### config.mk
export PLATFORM = ihp-sg13g2
export DESIGN_NAME = bus_valid_ready_fifo_flat
export DESIGN_NICKNAME = d
export VERILOG_FILES = /design/src/rtl/bus_pkg.sv /design/src/rtl/bus_valid_ready_fifo_if.sv /design/src/rtl/bus_fifo_mem.sv /design/src/rtl/bus_valid_ready_fifo.sv /design/src/flat_wrapper.sv
export SDC_FILE = /design/constraint.sdc
export NUM_CORES = 1
export LEC_CHECK = 0
export ABC_CLOCK_PERIOD_IN_PS = 3300
export BUFFER_PORTS_ARGS = -buffer_cell sg13g2_buf_2
export CAP_MARGIN = 0
export CORE_UTILIZATION = 35
export CTS_CLUSTER_SIZE = 4
export DETAILED_ROUTE_END_ITERATION = 10
export PLACE_DENSITY = 0.51
export SYNTH_ARGS = -nofsm -noshare
export SYNTH_HDL_FRONTEND = slang
export SYNTH_SLANG_ARGS = --single-unit
### constraint.sdc
create_clock -name clk -period 3.3 [get_ports clk]
set_input_delay 0.33 -clock clk [delete_from_list [all_inputs] [get_ports clk]]
set_output_delay 0.33 -clock clk [all_outputs]
set_load 0.005 [all_outputs]
### src/rtl/bus_pkg.sv
// bus_pkg: shared payload width and FIFO depth defaults for the bus slice
package bus_pkg;
   localparam int BUS_WIDTH  = 32;
   localparam int FIFO_DEPTH = 4;
endpackage

### src/rtl/bus_valid_ready_fifo_if.sv
// bus_valid_ready_fifo_if: producer and consumer handshakes plus status around the FIFO
interface bus_valid_ready_fifo_if
   import bus_pkg::*;
#(
   parameter int WIDTH = BUS_WIDTH,
   parameter int DEPTH = FIFO_DEPTH
);
   localparam int AW = $clog2(DEPTH);
   logic             valid_i;
   logic             ready_o;
   logic [WIDTH-1:0] data_i;
   logic             valid_o;
   logic             ready_i;
   logic [WIDTH-1:0] data_o;
   logic [AW:0]      count_o;
   logic             full_o;
   logic             empty_o;
   modport slave (
      input  valid_i, data_i, ready_i,
      output ready_o, valid_o, data_o, count_o, full_o, empty_o
   );
   modport master (
      output valid_i, data_i, ready_i,
      input  ready_o, valid_o, data_o, count_o, full_o, empty_o
   );
endinterface

### src/rtl/bus_fifo_mem.sv
// bus_fifo_mem: DEPTH x WIDTH storage, synchronous write, asynchronous read
module bus_fifo_mem
   import bus_pkg::*;
#(
   parameter int WIDTH = BUS_WIDTH,
   parameter int DEPTH = FIFO_DEPTH,
   parameter int AW    = $clog2(DEPTH)
) (
   input  logic             clk,
   input  logic             we_i,
   input  logic [AW-1:0]    waddr_i,
   input  logic [WIDTH-1:0] wdata_i,
   input  logic [AW-1:0]    raddr_i,
   output logic [WIDTH-1:0] rdata_o
);
   logic [WIDTH-1:0] mem_q [DEPTH];
   // write port; contents are never reset, occupancy alone decides what is live
   always_ff @(posedge clk)
      if (we_i) mem_q[waddr_i] <= wdata_i;
   assign rdata_o = mem_q[raddr_i];
endmodule

### src/rtl/bus_valid_ready_fifo.sv
// bus_valid_ready_fifo: registered-status valid/ready FIFO with no input-to-output combinational paths
module bus_valid_ready_fifo
   import bus_pkg::*;
#(
   parameter int WIDTH = BUS_WIDTH,
   parameter int DEPTH = FIFO_DEPTH
) (
   input logic                   clk,
   input logic                   rst_n,
   bus_valid_ready_fifo_if.slave bus
);
   localparam int AW = $clog2(DEPTH);
   logic [AW:0]      wr_ptr_q, wr_ptr_d, rd_ptr_q, rd_ptr_d, count_q, count_d;
   logic             push, pop, ptr_full, ptr_empty;
   logic [WIDTH-1:0] rdata;
   assign bus.full_o  = count_q == (AW+1)'(DEPTH);
   assign bus.empty_o = count_q == '0;
   assign bus.ready_o = !bus.full_o;
   assign bus.valid_o = !bus.empty_o;
   assign bus.count_o = count_q;
   assign bus.data_o  = bus.valid_o ? rdata : '0;
   assign push = bus.valid_i && bus.ready_o;
   assign pop  = bus.valid_o && bus.ready_i;
   assign ptr_empty = wr_ptr_q == rd_ptr_q;
   assign ptr_full  = (wr_ptr_q[AW-1:0] == rd_ptr_q[AW-1:0]) && (wr_ptr_q[AW] != rd_ptr_q[AW]);
   // pointers advance on their own handshake; occupancy nets push against pop
   always_comb begin
      wr_ptr_d = wr_ptr_q + (AW+1)'(push);
      rd_ptr_d = rd_ptr_q + (AW+1)'(pop);
      count_d  = count_q + (AW+1)'(push) - (AW+1)'(pop);
   end
   // state registers; reset discards every stored beat immediately
   always_ff @(posedge clk or negedge rst_n)
      if (!rst_n) begin
         wr_ptr_q <= '0;
         rd_ptr_q <= '0;
         count_q  <= '0;
      end else begin
         wr_ptr_q <= wr_ptr_d;
         rd_ptr_q <= rd_ptr_d;
         count_q  <= count_d;
      end
   bus_fifo_mem #(.WIDTH(WIDTH), .DEPTH(DEPTH), .AW(AW)) u_mem (
      .clk     (clk),
      .we_i    (push),
      .waddr_i (wr_ptr_q[AW-1:0]),
      .wdata_i (bus.data_i),
      .raddr_i (rd_ptr_q[AW-1:0]),
      .rdata_o (rdata)
   );
   a_flags_agree: assert property (@(posedge clk) disable iff (!rst_n)
      ptr_full == bus.full_o && ptr_empty == bus.empty_o);
   a_in_hold: assert property (@(posedge clk) disable iff (!rst_n)
      bus.valid_i && !bus.ready_o |=> bus.valid_i && $stable(bus.data_i));
   a_out_hold: assert property (@(posedge clk) disable iff (!rst_n)
      bus.valid_o && !bus.ready_i |=> bus.valid_o && $stable(bus.data_o));
endmodule

### src/flat_wrapper.sv
// flat-port wrapper written by rule: the top's interface ports become plain ports
module bus_valid_ready_fifo_flat import bus_pkg::*;
#(
   parameter int WIDTH = BUS_WIDTH,
   parameter int DEPTH = FIFO_DEPTH
)
  (clk, rst_n, bus_valid_i, bus_data_i, bus_ready_i, bus_ready_o, bus_valid_o, bus_data_o, bus_count_o, bus_full_o, bus_empty_o);
  bus_valid_ready_fifo_if #(.WIDTH(WIDTH), .DEPTH(DEPTH)) bus_i ();
  input logic clk;
  input logic rst_n;
  input wire logic [$bits(bus_i.valid_i)-1:0] bus_valid_i;
  input wire logic [$bits(bus_i.data_i)-1:0] bus_data_i;
  input wire logic [$bits(bus_i.ready_i)-1:0] bus_ready_i;
  output wire logic [$bits(bus_i.ready_o)-1:0] bus_ready_o;
  output wire logic [$bits(bus_i.valid_o)-1:0] bus_valid_o;
  output wire logic [$bits(bus_i.data_o)-1:0] bus_data_o;
  output wire logic [$bits(bus_i.count_o)-1:0] bus_count_o;
  output wire logic [$bits(bus_i.full_o)-1:0] bus_full_o;
  output wire logic [$bits(bus_i.empty_o)-1:0] bus_empty_o;
  assign bus_i.valid_i = bus_valid_i;
  assign bus_i.data_i = bus_data_i;
  assign bus_i.ready_i = bus_ready_i;
  assign bus_ready_o = bus_i.ready_o;
  assign bus_valid_o = bus_i.valid_o;
  assign bus_data_o = bus_i.data_o;
  assign bus_count_o = bus_i.count_o;
  assign bus_full_o = bus_i.full_o;
  assign bus_empty_o = bus_i.empty_o;
  bus_valid_ready_fifo #(.WIDTH(WIDTH), .DEPTH(DEPTH)) u_core (.clk(clk), .rst_n(rst_n), .bus(bus_i));
endmodule
### ihp-sg13g2_excerpts/config.mk
# Excerpt of ihp-sg13g2/config.mk
# The design's config.mk overrides what is set with ?=.
export DONT_USE_CELLS += \
sg13g2_lgcp_1 \
sg13g2_sighold \
sg13g2_slgcp_1 \
sg13g2_dfrbp_2
export IO_PLACER_V ?= Metal2
export IO_PLACER_H ?= Metal3
export MIN_ROUTING_LAYER    ?= Metal2
export MAX_ROUTING_LAYER    ?= Metal5
### ihp-sg13g2_excerpts/tech.lef
# Excerpt of ihp-sg13g2/lef/sg13g2_tech.lef
LAYER Metal1
  TYPE ROUTING ;
  DIRECTION HORIZONTAL ;
  PITCH 0.42 ;
  WIDTH 0.16 ;
END Metal1
LAYER Metal2
  TYPE ROUTING ;
  DIRECTION VERTICAL ;
  PITCH 0.48 ;
  WIDTH 0.20 ;
END Metal2
LAYER Metal3
  TYPE ROUTING ;
  DIRECTION HORIZONTAL ;
  PITCH 0.42 ;
  WIDTH 0.20 ;
END Metal3
LAYER Metal4
  TYPE ROUTING ;
  DIRECTION VERTICAL ;
  PITCH 0.48 ;
  WIDTH 0.20 ;
END Metal4
LAYER Metal5
  TYPE ROUTING ;
  DIRECTION HORIZONTAL ;
  PITCH 0.42 ;
  WIDTH 0.20 ;
END Metal5
# Excerpt of ihp-sg13g2/lef/sg13g2_stdcell.lef
SITE CoreSite
  CLASS CORE ;
  SIZE 0.48 BY 3.78 ;
END CoreSite
### ihp-sg13g2_excerpts/setRC.tcl
# Excerpt of ihp-sg13g2/setRC.tcl
# Resistance in kohm and capacitance in pF, per um of wire. Final timing uses extracted values instead.
set_layer_rc -layer Metal2 -resistance 2.53519E-03 -capacitance 1.69121E-04
set_layer_rc -layer Metal3 -resistance 1.54329E-03 -capacitance 1.82832E-04
set_layer_rc -layer Metal4 -resistance 6.31424E-04 -capacitance 1.66454E-04
set_layer_rc -layer Metal5 -resistance 6.84051E-04 -capacitance 8.57431E-05
set_wire_rc -signal -resistance 2.07259E-03 -capacitance 1.73072E-04
set_wire_rc -clock -resistance 2.48603E-03 -capacitance 1.44812E-04
### ihp-sg13g2_excerpts/cells.lib
/* Excerpt of the cell library that the flow read, with its values unchanged. Cells: for some kinds
   of gate, the type with the most instances after synthesis of run 1. It also covers part of the
   worst setup path after layout of run 1. Delay tables are given for some arcs of that path, cut to
   the rows and columns near its slews and loads. Everything else is left out. */
/* ihp-sg13g2/lib/sg13g2_stdcell_typ_1p20V_25C.lib */
library (sg13g2_stdcell_typ_1p20V_25C) {
  delay_model : table_lookup;
  capacitive_load_unit (1,pf);
  leakage_power_unit : "1pW";
  time_unit : "1ns";
  voltage_unit : "1V";
  nom_temperature : 25;
  nom_voltage : 1.2;
  operating_conditions (sg13g2_stdcell_typ_1p20V_25C) {
    process : 1;
    temperature : 25;
    voltage : 1.2;
  }
  lu_table_template (TIMING_DELAY_7x7ds1) {
    variable_1 : input_net_transition;
    variable_2 : total_output_net_capacitance;
  }
  cell (sg13g2_buf_1) {
    area : 7.2576;
    pin (X) {
      direction : "output";
      function : "A";
      max_capacitance : 0.3;
      timing () {
        related_pin : "A";
        timing_sense : positive_unate;
        timing_type : combinational;
        cell_rise (TIMING_DELAY_7x7ds1) {
          index_1 ("0.174, 0.3294, 0.6408, 1.263, 2.5074");
          index_2 ("0.001, 0.0234, 0.039, 0.0648, 0.108");
          values ( \
            "0.103788, 0.170779, 0.214343, 0.286279, 0.406452", \
            "0.132908, 0.202704, 0.246186, 0.317797, 0.437829", \
            "0.172056, 0.249008, 0.292117, 0.363637, 0.483223", \
            "0.224761, 0.315172, 0.358203, 0.429152, 0.5489", \
            "0.295565, 0.406667, 0.45348, 0.525325, 0.64542" \
          );
        }
      }
    }
    pin (A) {
      direction : "input";
      capacitance : 0.00226339;
    }
  }
  cell (sg13g2_buf_2) {
    area : 9.072;
    pin (X) {
      direction : "output";
      function : "A";
      max_capacitance : 0.6;
      timing () {
        related_pin : "A";
        timing_sense : positive_unate;
        timing_type : combinational;
        cell_fall (TIMING_DELAY_7x7ds1) {
          index_1 ("0.0186, 0.0966");
          index_2 ("0.001, 0.0468");
          values ( \
            "0.0610477, 0.122568", \
            "0.0973287, 0.160149" \
          );
        }
      }
    }
    pin (A) {
      direction : "input";
      capacitance : 0.00261926;
    }
  }
  cell (sg13g2_buf_4) {
    area : 14.5152;
    cell_leakage_power : 337.354;
    pin (X) {
      direction : "output";
      function : "A";
      max_capacitance : 1.2;
    }
    pin (A) {
      direction : "input";
      capacitance : 0.00370215;
    }
  }
  cell (sg13g2_dfrbpq_1) {
    area : 48.9888;
    cell_leakage_power : 510.516;
    pin (Q) {
      direction : "output";
      function : "IQ";
      max_capacitance : 0.3;
      timing () {
        related_pin : "CLK";
        timing_sense : non_unate;
        timing_type : rising_edge;
        cell_fall (TIMING_DELAY_7x7ds1) {
          index_1 ("0.0186, 0.0966, 0.174");
          index_2 ("0.001, 0.0234, 0.039");
          values ( \
            "0.154285, 0.209118, 0.243731", \
            "0.191894, 0.246853, 0.281603", \
            "0.217177, 0.272107, 0.306819" \
          );
        }
      }
    }
    pin (CLK) {
      direction : "input";
      capacitance : 0.00276968;
    }
    pin (D) {
      direction : "input";
      capacitance : 0.00141962;
    }
    pin (RESET_B) {
      direction : "input";
      capacitance : 0.00508666;
    }
    ff (IQ,IQN) {
      clear : "RESET_B'";
      clocked_on : "CLK";
      next_state : "D";
    }
  }
  cell (sg13g2_mux2_1) {
    area : 18.144;
    cell_leakage_power : 246.339;
    pin (X) {
      direction : "output";
      function : "(!S*A0)+(S*A1)";
      max_capacitance : 0.3;
    }
    pin (A0) {
      direction : "input";
      capacitance : 0.00278055;
    }
    pin (A1) {
      direction : "input";
      capacitance : 0.00288461;
    }
    pin (S) {
      direction : "input";
      capacitance : 0.00505031;
    }
  }
  cell (sg13g2_nor2b_1) {
    area : 9.072;
    cell_leakage_power : 130.258;
    pin (Y) {
      direction : "output";
      function : "!(A+!B_N)";
      max_capacitance : 0.3;
      timing () {
        related_pin : "A";
        timing_sense : negative_unate;
        timing_type : combinational;
        cell_fall (TIMING_DELAY_7x7ds1) {
          index_1 ("0.0966, 0.174");
          index_2 ("0.001, 0.0234");
          values ( \
            "0.0430792, 0.119788", \
            "0.0544813, 0.15415" \
          );
        }
      }
    }
    pin (A) {
      direction : "input";
      capacitance : 0.00292348;
    }
    pin (B_N) {
      direction : "input";
      capacitance : 0.00226593;
    }
  }
  cell (sg13g2_nor3_1) {
    area : 9.072;
    pin (Y) {
      direction : "output";
      function : "!(A+B+C)";
      max_capacitance : 0.3;
      timing () {
        related_pin : "A";
        timing_sense : negative_unate;
        timing_type : combinational;
        cell_rise (TIMING_DELAY_7x7ds1) {
          index_1 ("0.0186, 0.0966");
          index_2 ("0.0234, 0.039, 0.0648, 0.108");
          values ( \
            "0.275602, 0.412142, 0.637529, 1.01487", \
            "0.302984, 0.439952, 0.666129, 1.04405" \
          );
        }
      }
    }
    pin (A) {
      direction : "input";
      capacitance : 0.00301098;
    }
    pin (B) {
      direction : "input";
      capacitance : 0.00302226;
    }
    pin (C) {
      direction : "input";
      capacitance : 0.00289876;
    }
  }
}
Yosys cells after proc, flatten, opt, wreduce, memory -nomap -nowiden
Memories as Yosys holds them, arrays and structs flattened.
Cells that the tools add are included.
W data, S select, Z words.
- register bits: 9
- bits in writable memories: 128
- input bits: 36
- output and inout port bits: 39
- logic and storage cells: 17
- memories: 1
- add/subtract/negate cells: 4
- eq/ne operators: 1
- multiplexer cells: 3
- reduce and logical (&&, ||, !) cells: 5
- memories (name ; depth ; bits a word ; rd ports ; clocked after Yosys merged registers in ; wr ports ; RTL line ; text):
    u_core.u_mem.mem_q ; 4 ; 32 ; 1 ; 0 ; 1 ; bus_fifo_mem.sv:16 ; logic [WIDTH-1:0] mem_q [DEPTH];
- operators by type and width (operator ; number):
    $mux W32 ; 1
    $add A3 B1 Y3 ; 3
    $eq A3 B3 Y1 const B ; 1
    $logic_not A3 Y1 ; 1
    $sub A3 B1 Y3 ; 1
    $logic_and A1 B1 Y1 ; 2
    $logic_not A1 Y1 ; 2
    $mux W1 ; 2

Logic depth before layout (Yosys ltp)
Gate-level depths: netlist of run 1.
- depth after elaboration: 5
- depth in mapped cells: 8
- mapped depth without buffers: 5

Cells and area by module
From an unflattened synthesis of run 1, not the netlist that was laid out.
- cells, all modules: 395
- area, all modules: 11330.9 um^2
- by module, submodules not included (module ; times used ; cells each ; area each (um^2) ; sequential area each (um^2)):
    bus_fifo_mem ; 1 ; 317 ; 10211.4 ; 6270.6
    bus_valid_ready_fifo ; 1 ; 78 ; 1119.5 ; 342.9

Worst setup path after synthesis of run 1
OpenSTA, ideal clock, no wires.
- path kind: input -> register
- from: in bus_valid_i
- to: mem u_core.u_mem.mem_q[2][21] (netlist bit)
- library setup time: 0.123 ns
- arrival time: 1.147 ns
- required time: 3.177 ns
- slack: 2.030 ns
- cell stages on the path: 5
- path buffers: 2
- cell sequence: buf_2 inv_1 nor4_2 buf_8 mux2_2
- word-level cells in the longest chain between the ends: 3
- RTL lines (item ; RTL line ; text):
    start: declaration ; flat_wrapper.sv:11 ; input wire logic [$bits(bus_i.valid_i)-1:0] bus_valid_i;
    $logic_and A1 B1 Y1 ; bus_valid_ready_fifo.sv:22 ; assign push = bus.valid_i && bus.ready_o;
    $mux W1 ; bus_fifo_mem.sv:19 ; if (we_i) mem_q[waddr_i] <= wdata_i;
    $mux W1 (not written as such) ; bus_fifo_mem.sv:19 ;
    end: declaration ; bus_fifo_mem.sv:16 ;
Every way passes these cells.

Worst setup path in the final report of run 1
- from: reg u_core.count_q[0], in the netlist u_core.bus.count_o[0]
- to: out bus_data_o[18]
- word-level cells in the longest chain between the ends: 2
- RTL lines (item ; RTL line ; text):
    start: declaration ; bus_valid_ready_fifo.sv:13 ; logic [AW:0] wr_ptr_q, wr_ptr_d, rd_ptr_q, rd_ptr_d, count_q, count_d;
    start signal: assignment ; bus_valid_ready_fifo.sv:41 ; count_q <= count_d;
    $logic_not A3 Y1 ; bus_valid_ready_fifo.sv:17 ; assign bus.empty_o = count_q == '0;
    $mux W32 ; bus_valid_ready_fifo.sv:21 ; assign bus.data_o = bus.valid_o ? rdata : '0;
    end: declaration ; flat_wrapper.sv:16 ; output wire logic [$bits(bus_i.data_o)-1:0] bus_data_o;
Every way passes these cells.

Use of the excerpt's cells after synthesis of run 1
- cells by type (cell type ; number ; area (um^2)):
    dfrbpq_1 ; 135 ; 6613.5
    mux2_1 ; 125 ; 2268.0
    nor2b_1 ; 33 ; 299.4
    buf_4 ; 10 ; 145.2
    buf_2 ; 9 ; 81.6
    buf_1 ; 9 ; 65.3
    nor3_1 ; 2 ; 18.1
    other types (19) ; 78 ; 1803.5
    all cells ; 401 ; 11294.6

Slew, load and delay along the final worst setup path of run 1
Extracted parasitics: loads include the wires, and delays are computed at the effective capacitance, not at the whole load.
- path kind: register -> output
- clock arrival at the launching flip-flop: 0.3703 ns
- arcs (cell type ; arc ; edges ; wire delay to the input (ns) ; input slew (ns) ; fanout ; load (pF) ; arc delay (ns) ; output arrival (ns)):
    dfrbpq_1 ; CLK to Q ; rise to fall ; 0.0000 ; 0.0254 ; 4 ; 0.0208 ; 0.2058 ; 0.5762
    nor3_1 ; A to Y ; fall to rise ; 0.0003 ; 0.0715 ; 7 ; 0.0612 ; 0.6241 ; 1.2006
    buf_1 ; A to X ; rise to rise ; 0.0007 ; 0.7741 ; 8 ; 0.0435 ; 0.3181 ; 1.5193
    buf_1 ; A to X ; rise to rise ; 0.0013 ; 0.1854 ; 8 ; 0.0384 ; 0.2145 ; 1.7352
    nor2b_1 ; A to Y ; rise to fall ; 0.0011 ; 0.1624 ; 1 ; 0.0041 ; 0.0661 ; 1.8023
    buf_2 ; A to X ; fall to fall ; 0.0000 ; 0.0449 ; 1 ; 0.0101 ; 0.0855 ; 1.8878
- arrival time: 1.8880 ns
- required time: 2.9700 ns
- slack: 1.0820 ns

==> summary.txt, run 1 <==
Status
  • Outcome: finished with violations
  • Violated checks: max-fanout violations

Clock tree
  • Total CTS buffers: 49
  • CTS tree: built
  • Clock buffer depth: 3
  • CTS sink cnt: approximately 140
  • Worst-Skew Late Latency: 370 ps
  • CTS root buf: buf_8
  • Post-CTS Resized: 0
  • H-tree depth: 5
  • Clock slew at reported path FFs: 30 ps
  • Setup bufs post-CTS: 0
  • CTS Hold Buffers Added: 0

STA
  • Max-fanout violation count: 1
  • Worst setup margin: 1080 ps
  • Worst-case clock skew: roughly 12 ps
  • RSZ-0062 raised after global routing: false
  • Setup TNS: 0 ps
  • Final Hold Viols: 0
  • Final min period: 2220 ps
  • Fmax: approximately 450 MHz
  • Slew Limit Fails: 0
  • Worst-margin pin slew: 774 ps
  • Fin crit share: 0.672
  • Rel. slew slack: 0.691
  • Final setup fails: 0

Setup path
  • Most used cell, CP: buf_1
  • Worst Path Required: 2970 ps
  • Worst Setup Start Kind: register
  • Max incr delay on CP: 620 ps
  • Buf/Inv on CP: 3
  • Worst-path fanout max: 8
  • Setup CP Type: reg2out
  • RR Startpoint: u_core.bus.count_o[1]
  • CP top delay family: simple AND/OR/NAND/NOR gates
  • Capture point of the worst reg-to-reg path: u_core.u_mem.mem_q[2][19]
  • Setup slack, reg-to-reg: 1530 ps
  • Reg2reg path depth: 7
  • Worst path arrival time: 1890 ps
  • Crit path cell chain: nor3_1, buf_1, buf_1, nor2b_1, buf_2
  • Critical Path Sink Type: output port
  • CP max-delay cell: nor3_1

Final layout
  • Area Growth Syn to Fin: 26.3%
  • Final Util: 0.448
  • Post-route cell area: 14300 um^2
  • Nets: 692
  • # fillers: 1813
  • Ratio of cells with drive above 1 in the final layout: 0.198
  • Inserted Diodes: 0

Power
  • Clock power frac: 0.260
  • Sequential fraction of design power: 0.463
  • Net load switching power: 1.65 mW
  • Gate power share: 0.277
  • Leak Pwr: between 1000 and 1500 nW
  • Switching share of total power: 0.210
  • Pint: a little over 6 mW
  • Power Density: 551 nW/um^2
  • Max VDD drop: 4.12 mV
  • Power Total: 7.86 mW

Place
  • HPWL Detailed: between 10000 and 15000 um
  • Pre-CTS setup slack: 1340 ps
  • Placed cell area: 12700 um^2
  • IO buf count: 74
  • Routability cong.: ~0.48

Synth
  • Leading area contributor after synthesis: dfrbpq_1
  • Compound-Gate Fraction of Synth Area: 0.00562
  • Post-synth top cells: dfrbpq_1, mux2_1, nor2b_1, mux4_1, buf_4
  • Ranking of synthesized cells by area: dfrbpq_1, mux2_1, mux4_1
  • Post-synthesis simple-gate area fraction: 0.0471
  • Synth Instances: 401
  • Yosys top cell area share: 0.586
  • Mapped Area: 11300 um^2
  • Largest family of logic cells by synthesized area: multiplexers
  • Cell with the most instances after synthesis: dfrbpq_1
  • Xor and xnor fraction of the mapped netlist area: 0.00514
  • Register area share after synthesis: 0.586
  • Synth warnings: 1
  • Synth unique cells: 26
  • Synthesized flop and latch total: 135
  • Fraction of synthesized area in multiplexers: 0.316
  • Syn Area/Cell: 28.2 um^2
  • Primary FF master, synth: dfrbpq_1

Detailed routing
  • Starting DRC count in detailed routing: 107
  • Wirelength per Cell: 29.7 um
  • Vias/cell: 5.49
  • Vias post-DR: 3627
  • First drt pass iteration count: 4
  • # DRC: 0
  • Final ANT Viol Nets: 0
  • WL final: 19600 um

Hold path
  • HP Class: in2reg
  • Hold Startpoint: bus_data_i[6]
  • Worst hold stages: 2
  • Worst hold endpoint: u_core.u_mem.mem_q[2][6]

Global route
  • GRT Overall Usage: 0.0596
  • First-pass GRT wire length: around 30000 um
  • Number of global-route vias before repair: 4328
  • Largest net degree at the start of global routing: 17
  • GRT Residual Overflow: 0
  • Initial antenna violation count: 0

Floorplanning
  • Core Footprint: 31800 um^2
  • DIE HEIGHT: 215 um
  • Top Ports: 75
  • Chip Width: 215 um
  • Initial cell density of the core: 0.355
  • Row cnt: 47
  • Inserted tap cell count: 0
  • Die footprint: 46100 um^2

Flow run
  • Max_cap viols: 0
-- per-layer routing --
metal | track usage | routed length, um | vias up
Metal4 | 0 | 71 | 0
Metal1 | - | - | 1981
Metal3 | 0.109 | 9710 | 10
Metal5 | 0 | 0 | -
Metal2 | 0.131 | 9850 | 1636
-- kinds of logic (layout without fill, tap and decap cells) --
group / Yosys count / count (layout)
and+or+nand+nor: 56 / 56
AOI/OAI and AO/OA: 7 / 7
buffers and inverters: 37 / 170
muxes: 161 / 161
xor gates and xnor gates: 4 / 4
DFF: 135 / 135
other: 1 / 128
-- layout make-up --
type | count | area (um^2) | share of cell area
Sequential cell | 135 | 6610 | 0.464
Clock inverter | 7 | 38.1 | 0.00267
Timing Repair Buffer | 110 | 934 | 0.0655
Tie cell | 128 | 929 | 0.0651
Clock buffer | 49 | 1500 | 0.105
Inverter | 4 | 21.8 | 0.00153
Multi-Input combinational cell | 228 | 4220 | 0.296
-- placed cells by master, fill, tap and decap left out --
cell type / n
and4_1: 1
o21ai_1: 3
nand3_1: 2
xnor2_1: 4
buf_8: 33
nand2b_1: 4
buf_1: 35
nor3_1: 2
dfrbpq_1: 135
nor2_2: 1
nand2_1: 5
nor2_1: 1
buf_2: 75
buf_16: 16
tiehi: 128
a21oi_1: 4
inv_1: 11
mux2_2: 4
nor2b_1: 33
and2_1: 3
nand3b_1: 2
nor4_2: 1
mux4_1: 32
or4_2: 1
mux2_1: 125
-- worst max path at each step --
stage	slack (ps)	cells after the start	to	from
6_report	1080	5	bus_data_o[18]	u_core.bus.count_o[0]
3_3_place_gp	1410	5	bus_data_o[18]	u_core.bus.count_o[0]
3_5_place_dp	1340	5	bus_data_o[18]	u_core.bus.count_o[0]
2_1_floorplan	2030	5	u_core.u_mem.mem_q[2][21]	bus_valid_i
4_1_cts	940	5	bus_data_o[18]	u_core.bus.count_o[0]
5_1_grt	800	5	bus_data_o[18]	u_core.bus.count_o[0]
-- per-stage QoR --
| stage | hold slack [ps] | std cells |
|---|---|---|
| after floorplan | 289 | 528 |
| after global placement | 308 | 605 |
| after detailed placement | 307 | 605 |
| after CTS | 149 | 661 |
| after global routing | 130 | 661 |
| final | 173 | 661 |
-- registers in the layout, indices dropped and copies added, names as in the netlist --
name / cells
u_core.bus.count_o: 3
u_core.wr_ptr_q: 2
u_core.u_mem.mem_q: 128
u_core.rd_ptr_q: 2
-- power by group through the flow --
| stage | sequential [mW] | clock, mW | combinational (mW) |
|---|---|---|---|
| after global routing | 3.71 | 2.16 | 2.39 |
| final | 3.64 | 2.04 | 2.18 |
| after detailed placement | 3.67 | 0 | 2.23 |
| after global placement | 3.66 | 0 | 2.22 |
| after CTS | 3.65 | 2.08 | 2.25 |
| after floorplan | 3.54 | 0 | 1.69 |
Power figures use the tool's default switching activity.
==> run 2: changes to the inputs <==
--- a/config.mk
+++ b/config.mk
@@ -5,7 +5,8 @@
 export SDC_FILE = /design/constraint.sdc
 export NUM_CORES = 1
 export LEC_CHECK = 0
-export ABC_CLOCK_PERIOD_IN_PS = 3300
+export ABC_AREA = 1
+export ABC_CLOCK_PERIOD_IN_PS = 2120
 export BUFFER_PORTS_ARGS = -buffer_cell sg13g2_buf_2
 export CAP_MARGIN = 0
 export CORE_UTILIZATION = 35
==> constraint.sdc (replaced) <==
create_clock -name clk -period 2.12 [get_ports clk]
set_input_delay 0.212 -clock clk [delete_from_list [all_inputs] [get_ports clk]]
set_output_delay 0.212 -clock clk [all_outputs]
set_load 0.005 [all_outputs]
==> run 2 against run 1 <==
Net effect: the flow still finishes with violations (max-fanout violations); clock power up 55%; worst hold slack worse by 88 ps; flip-flop and latch count did not move; clock skew fell by 8.4 ps; critical path depth increased by 1; cell count up 56%; combinational power increased by 44%; critical path type unchanged.
==> summary.txt, run 2 <==
Detailed routing
  • Vias/cell: 5.14 (was 5.49)
  • First drt pass iteration count: 4 (unchanged)
  • DRT Metal2 WL: 12000 um (was 9850 um)
  • Starting DRC count in detailed routing: 125 (was 107)
  • Routed wl Metal4: 188 um (was 71 um)
  • Final ANT Viol Nets: 0 (unchanged)
  • Wirelength per Cell: 21.4 um (was 29.7 um)
  • Vias post-DR: 5284 (was 3627)
  • WL final: 22000 um (was 19600 um)
  • # DRC: 0 (unchanged)
  • Metal3 wire len: 9810 um (was 9710 um)

Hold path
  • Hold Startpoint: bus_data_i[10] (was bus_data_i[6])
  • HP Class: in2reg (unchanged)

Global route
  • Largest net degree at the start of global routing: 17 (unchanged)
  • First-pass GRT wire length: 34800 um (was 30300 um)
  • Number of global-route vias before repair: 5562 (was 4328)
  • GRT Residual Overflow: 0 (unchanged)
  • Initial antenna violation count: 0 (unchanged)
  • GRT Overall Usage: 0.0623 (was 0.0596)

Synth
  • Yosys top cell area share: 0.553 (was 0.586)
  • Synth Instances: 740 (was 401)
  • Synth warnings: 1 (unchanged)
  • Ranking of synthesized cells by area: dfrbpq_1, o21ai_1, nand2_1 (was dfrbpq_1, mux2_1, mux4_1)
  • Primary FF master, synth: dfrbpq_1 (unchanged)
  • Post-synth top cells: o21ai_1, dfrbpq_1, nand2_1, inv_1, nand2b_1 (was dfrbpq_1, mux2_1, nor2b_1, mux4_1, buf_4)
  • Cell with the most instances after synthesis: o21ai_1 (was dfrbpq_1)
  • Syn Area/Cell: 16.2 um^2 (was 28.2 um^2)
  • Mapped Area: 12000 um^2 (was 11300 um^2)
  • Register area share after synthesis: 0.553 (was 0.586)
  • Synthesized flop and latch total: 135 (unchanged)
  • Leading area contributor after synthesis: dfrbpq_1 (unchanged)
  • Synth unique cells: 24 (was 26)

Setup path
  • Worst Setup Start Kind: register (unchanged)
  • Setup crit start: u_core.bus.count_o[2] (was u_core.bus.count_o[0])
  • Worst path arrival time: 1590 ps (was 1890 ps)
  • Worst-path fanout max: 8 (unchanged)
  • CP top delay family: buffers and inverters (was simple AND/OR/NAND/NOR gates)
  • CP max-delay cell: dfrbpq_1 (was nor3_1)
  • Crit path cell chain: nor3_1, buf_1, buf_1, buf_1, a21oi_1, buf_2 (was nor3_1, buf_1, buf_1, nor2b_1, buf_2)
  • Critical Path Sink Type: output port (unchanged)
  • Setup slack, reg-to-reg: 690 ps (was 1530 ps)
  • Buf/Inv on CP: 4 (was 3)
  • Max incr delay on CP: 240 ps (was 620 ps)
  • Worst Path Required: 1910 ps (was 2970 ps)
  • Most used cell, CP: buf_1 (unchanged)
  • Setup CP Type: reg2out (unchanged)
  • RR Startpoint: u_core.bus.count_o[1] (unchanged)

Clock tree
  • Setup bufs post-CTS: 0 (unchanged)
  • Worst-Skew Late Latency: 370 ps (about the same)
  • Total CTS buffers: 49 (unchanged)
  • CTS tree: built (unchanged)
  • CTS root buf: buf_8 (unchanged)
  • CTS sink cnt: 135 (unchanged)
  • Clock slew at reported path FFs: 30 ps (about the same)
  • Clock buffer depth: 3 (unchanged)
  • CTS Hold Buffers Added: 0 (unchanged)
  • H-tree depth: 5 (unchanged)
  • Post-CTS Resized: 0 (unchanged)

STA
  • Final min period: 1800 ps
  • Final setup fails: 0 (unchanged)
  • Fmax: 556 MHz
  • Worst-margin pin slew: 293 ps (was 774 ps)
  • RSZ-0062 raised after global routing: false (unchanged)
  • Fin crit share: 0.849
  • Max-fanout violation count: 1 (unchanged)
  • Rel. slew slack: 0.883 (was 0.691)
  • Final Hold Viols: 0 (unchanged)
  • Worst-case clock skew: 3.17 ps (was 11.5 ps)
  • Setup TNS: 0 ps (unchanged)
  • Slew Limit Fails: 0 (unchanged)

Place
  • HPWL Detailed: 16600 um (was 14400 um)
  • IO buf count: 74 (unchanged)
  • Routability cong.: 0.510 (was 0.484)

Final layout
  • Commonest non-fill, non-tap cell in the layout: o21ai_1 (was dfrbpq_1)
  • Nets: 1060 (was 692)
  • Biggest register: u_core.u_mem.mem_q (unchanged)
  • Final Util: 0.447 (was 0.448)
  • Area Growth Syn to Fin: 24.9% (was 26.3%)
  • Number of flip-flops in the largest register: 128 (unchanged)
  • Ratio of cells with drive above 1 in the final layout: 0.133 (was 0.198)
  • # fillers: 2093 (was 1813)
  • Inserted Diodes: 0 (unchanged)
  • Most frequent cells in the layout: o21ai_1, dfrbpq_1, nand2_1 (was dfrbpq_1, tiehi, mux2_1)

Power
  • Power Total: 11.8 mW (was 7.86 mW)
  • Sequential fraction of design power: 0.463 (about the same)
  • Clock power frac: 0.270 (was 0.260)
  • Max VDD drop: 13.4 mV (was 4.12 mV)
  • Power Density: 788 nW/um^2 (was 551 nW/um^2)
  • Net load switching power: 3.08 mW (was 1.65 mW)
  • Leak Pwr: 1230 nW (was 1200 nW)
  • Pint: 8.69 mW (was 6.21 mW)
  • Gate power share: 0.267 (was 0.277)
  • Switching share of total power: 0.262 (was 0.210)

Floorplanning
  • Die footprint: 48300 um^2 (was 46100 um^2)
  • Chip Width: 220 um (was 215 um)
  • DIE HEIGHT: 220 um (was 215 um)
  • Core Footprint: 33400 um^2 (was 31800 um^2)
  • Top Ports: 75 (unchanged)
  • Row cnt: 48 (was 47)
  • Initial cell density of the core: 0.358 (was 0.355)
  • Inserted tap cell count: 0 (unchanged)

Status
  • Outcome: finished with violations (unchanged)
  • Violated checks: max-fanout violations (unchanged)

Flow run
  • Max_cap viols: 0 (unchanged)
## run 2: cell types whose count changed after synthesis, moves of 60 or more
cell / delta
inv_1: +68
nand2_1: +129
mux2_1: -125
a21oi_1: +60
o21ai_1: +157
nand2b_1: +61
## run 2: cell families (layout without fill, tap and decap cells)
| kind of cell | after synthesis | count (layout) | share of synthesized area |
|---|---|---|---|
| AND/OR/NAND/NOR | 245 | 245 | 0.167 |
| AO/OA/AOI/OAI | 224 | 224 | 0.170 |
| flip-flops | 135 | 135 | 0.553 |
| buffers and inverters | 127 | 289 | 0.0999 |
| XOR/XNOR | 8 | 8 | 0.00971 |
| other | 1 | 128 | 0.000607 |
## run 2: per-layer routing
metal | track usage | part of all wire
Metal2 | 0.148 | 0.55
Metal3 | 0.105 | 0.45
Metal4 | 0 | 0.0085
Metal5 | 0 | 0
## run 2: worst paths after layout
| path | endpoint | depth (start not counted) |
|---|---|---|
| setup / recovery | bus_data_o[7] | 6 |
| min in group asynchronous | u_core.wr_ptr_q[0] | 1 |
| max in group asynchronous | u_core.rd_ptr_q[0] | 1 |
| hold / removal | u_core.u_mem.mem_q[2][10] | 3 |
| hold reg to reg | u_core.rd_ptr_q[1] | 1 |
| setup reg to reg | u_core.u_mem.mem_q[2][16] | 6 |
## run 2: worst register-to-register path: stages, from the launching register on
cell	delay, ps
dfrbpq_1	250
nor3_2	80
nor2b_2	150
nand3_1	310
buf_1	220
buf_1	180
o21ai_1	110
## run 2: power by group through the flow
stage                     combinational, mW  sequential (mW)  clock [mW]
after global placement                 3.18             5.48           0
after CTS                              3.23             5.46        3.22
after floorplan                        2.27             5.36           0
final                                  3.14             5.45        3.17
after detailed placement               3.20             5.49           0
after global routing                   3.63             5.54        3.35
## run 2: metrics by stage
step	instances	setup slack, ps	cell area (um^2)	hold WS [ps]
4_1_cts	1029	279	14900	63.5
6_report	1029	320	14900	85.2
2_1_floorplan	867	1140	12900	260
5_1_grt	1029	140	14900	71.6
3_5_place_dp	973	628	13400	279
3_3_place_gp	973	673	13400	275
## run 2: area by class of cell
class,instances,area [um^2],area share
Clock buffer,49,1500,0.101
Clock inverter,7,38.1,0.00255
Inverter,75,417,0.0279
Multi-Input combinational cell,477,4150,0.278
Sequential cell,135,6610,0.443
Tie cell,128,929,0.0622
Timing Repair Buffer,158,1300,0.0867
==> run 3: changes to the inputs <==
--- a/config.mk
+++ b/config.mk
@@ -5,8 +5,8 @@
 export SDC_FILE = /design/constraint.sdc
 export NUM_CORES = 1
 export LEC_CHECK = 0
-export ABC_AREA = 1
-export ABC_CLOCK_PERIOD_IN_PS = 2120
+export ABC_AREA = 0
+export ABC_CLOCK_PERIOD_IN_PS = 1750
 export BUFFER_PORTS_ARGS = -buffer_cell sg13g2_buf_2
 export CAP_MARGIN = 0
 export CORE_UTILIZATION = 35
==> constraint.sdc (replaced) <==
create_clock -name clk -period 1.75 [get_ports clk]
set_input_delay 0.175 -clock clk [delete_from_list [all_inputs] [get_ports clk]]
set_output_delay 0.175 -clock clk [all_outputs]
set_load 0.005 [all_outputs]
==> run 3 against run 2 <==
Net effect: flip-flop and latch count unchanged; the run still ends with max-fanout violations unresolved; via count decreased by 30%; non-clock buffer count down 27; core utilization grew 1.1 points; largest power group unchanged; setup slack lost 170 ps.
==> summary.txt, run 3 (synthesized netlist as in run 1, its figures left out) <==
Status
  • Outcome: finished with violations (unchanged)
  • Violated checks: max-fanout violations (unchanged)

Final layout
  • Commonest non-fill, non-tap cell in the layout: dfrbpq_1 (was o21ai_1)
  • Multi-input logic area: 4220 um^2 (was 4150 um^2)
  • Nets: 713 (was 1060)
  • Most frequent cells in the layout: dfrbpq_1, tiehi, mux2_1 (was o21ai_1, dfrbpq_1, nand2_1)
  • # fillers: 1832 (was 2093)
  • Non-filler cells, final: 682 (was 1029)
  • Biggest register: u_core.u_mem.mem_q (unchanged)
  • Ratio of cells with drive above 1 in the final layout: 0.207 (was 0.133)
  • Inserted Diodes: 0 (unchanged)
  • Area Growth Syn to Fin: 28.9% (was 24.9%)
  • Number of flip-flops in the largest register: 128 (unchanged)
  • Storage cell area: 6610 um^2 (unchanged)
  • Post-route cell area: 14600 um^2 (was 14900 um^2)

Floorplanning
  • Chip Width: 215 um (was 220 um)
  • Top Ports: 75 (unchanged)
  • Die footprint: 46100 um^2 (was 48300 um^2)
  • Core Footprint: 31800 um^2 (was 33400 um^2)
  • Inserted tap cell count: 0 (unchanged)
  • Row cnt: 47 (was 48)
  • DIE HEIGHT: 215 um (was 220 um)
  • Initial cell density of the core: 0.355 (was 0.358)

Detailed routing
  • Wirelength per Cell: 28.9 um (was 21.4 um)
  • Vias/cell: 5.40 (was 5.14)
  • First drt pass iteration count: 4 (unchanged)
  • WL final: 19700 um (was 22000 um)
  • Final ANT Viol Nets: 0 (unchanged)
  • DRT Metal2 WL: 10200 um (was 12000 um)
  • Vias post-DR: 3683 (was 5284)
  • Metal3 wire len: 9460 um (was 9810 um)
  • Routed wl Metal4: 84 um (was 188 um)
  • Starting DRC count in detailed routing: 115 (was 125)
  • # DRC: 0 (unchanged)

Setup path
  • Critical Path Sink Type: output port (unchanged)
  • Worst path arrival time: 1420 ps (was 1590 ps)
  • Worst Path Required: 1570 ps (was 1910 ps)
  • Worst-path fanout max: 6 (was 8)
  • Setup CP Type: reg2out (unchanged)
  • Worst Setup Start Kind: register (unchanged)

STA
  • Final setup fails: 0 (unchanged)
  • Slew Limit Fails: 0 (unchanged)
  • Setup TNS: 0 ps (unchanged)
  • Fin crit share: 0.914
  • Hold slack: 25.2 ps (was 85.2 ps)
  • Worst-margin pin slew: 320 ps (was 293 ps)
  • Worst-case clock skew: 2.90 ps (was 3.17 ps)
  • RSZ-0062 raised after global routing: false (unchanged)
  • Final Hold Viols: 0 (unchanged)
  • Final min period: 1600 ps
  • Fmax: 625 MHz
  • Rel. slew slack: 0.872 (was 0.883)
  • Max-fanout violation count: 1 (unchanged)

Clock tree
  • Setup bufs post-CTS: 0 (unchanged)
  • Clock slew at reported path FFs: 30 ps (about the same)
  • Worst-Skew Late Latency: 370 ps (about the same)
  • CTS sink cnt: 135 (unchanged)
  • CTS tree: built (unchanged)
  • H-tree depth: 5 (unchanged)
  • CTS root buf: buf_8 (unchanged)
  • Total CTS buffers: 49 (unchanged)
  • Clock buffer depth: 3 (unchanged)

Place
  • Placed cell area: 12800 um^2 (was 13400 um^2)
  • HPWL Detailed: 14400 um (was 16600 um)
  • IO buf count: 74 (unchanged)
  • Placed Instances: 613 (was 973)
  • Routability cong.: 0.484 (was 0.510)

Power
  • Power Density: 1020 nW/um^2 (was 788 nW/um^2)
  • Leak Pwr: 1180 nW (was 1230 nW)
  • Max VDD drop: 11.0 mV (was 13.4 mV)

Global route
  • First-pass GRT wire length: 30400 um (was 34800 um)
  • GRT Residual Overflow: 0 (unchanged)
  • Number of global-route vias before repair: 4353 (was 5562)
  • GRT Overall Usage: 0.0597 (was 0.0623)
  • Largest net degree at the start of global routing: 17 (unchanged)
  • Initial antenna violation count: 0 (unchanged)

Flow run
  • Max_cap viols: 0 (unchanged)

Hold path
  • HP Class: in2reg (unchanged)
run 3: changes by cell type in the layout (fill, tap and decap cells not counted), moves of 33 or more:
cell      delta
o21ai_1    -157
nand2_1    -129
mux2_1     +125
inv_1       -68
nand2b_1    -61
a21oi_1     -60
buf_1       -46
nand3_1     -33
run 3: cell type report:
cell class              count  area share
flip-flops and latches    135       0.454
multi-input cells         228       0.290
clock buffers              49       0.103
clock inverters             7     0.00262
inverters                   4     0.00150
tie cells                 128      0.0638
repair buffers            131      0.0847
run 3: per-stage QoR:
stage | utilization | worst slack (ps) | power (mW)
after floorplan | - | 507 | 9.87
after global placement | 0.403 | 402 | 11.1
after detailed placement | 0.403 | 386 | 11.2
after CTS | 0.457 | 91.1 | 15.1
after global routing | 0.458 | 9.32 | 15.6
final | 0.458 | 151 | 14.9
run 3: layer usage:
metal / vias to the layer above / track usage / part of all wire
Metal5: - / 0 / 0
Metal3: 9 / 0.107 / 0.48
Metal4: 0 / 0 / 0.0043
Metal2: 1647 / 0.134 / 0.52
Metal1: 2027 / - / -
run 3: worst paths after layout:
check	end	from	slack, ps	depth (start not counted)
min in group asynchronous	u_core.bus.count_o[1]	rst_n	50	1
max reg2reg	u_core.u_mem.mem_q[2][21]	u_core.bus.count_o[0]	440	6
min	u_core.u_mem.mem_q[1][11]	bus_data_i[11]	30	2
max in group asynchronous	u_core.wr_ptr_q[1]	rst_n	1670	1
min reg2reg	u_core.u_mem.mem_q[2][25]	u_core.u_mem.mem_q[2][25]	310	1
max	bus_data_o[20]	u_core.rd_ptr_q[0]	150	5
run 3: worst max-delay path, cell delays in order, from the launching register on:
cell and delay (ps):
dfrbpq_1 190, buf_1 180, buf_2 230, mux4_1 270, nor2b_1 90, buf_2 90
run 3: repair_timing:
item / CTS / global route
hold endpoints to repair: 29 / 3
resized for setup: 0 / 0
hold buffers: 12 / 1
run 3: report_power, final:
part / switching [mW] / internal (mW) / total, mW
clock: 1.13 / 2.72 / 3.85
combinational: 1.45 / 2.71 / 4.16
sequential: 0.533 / 6.32 / 6.85
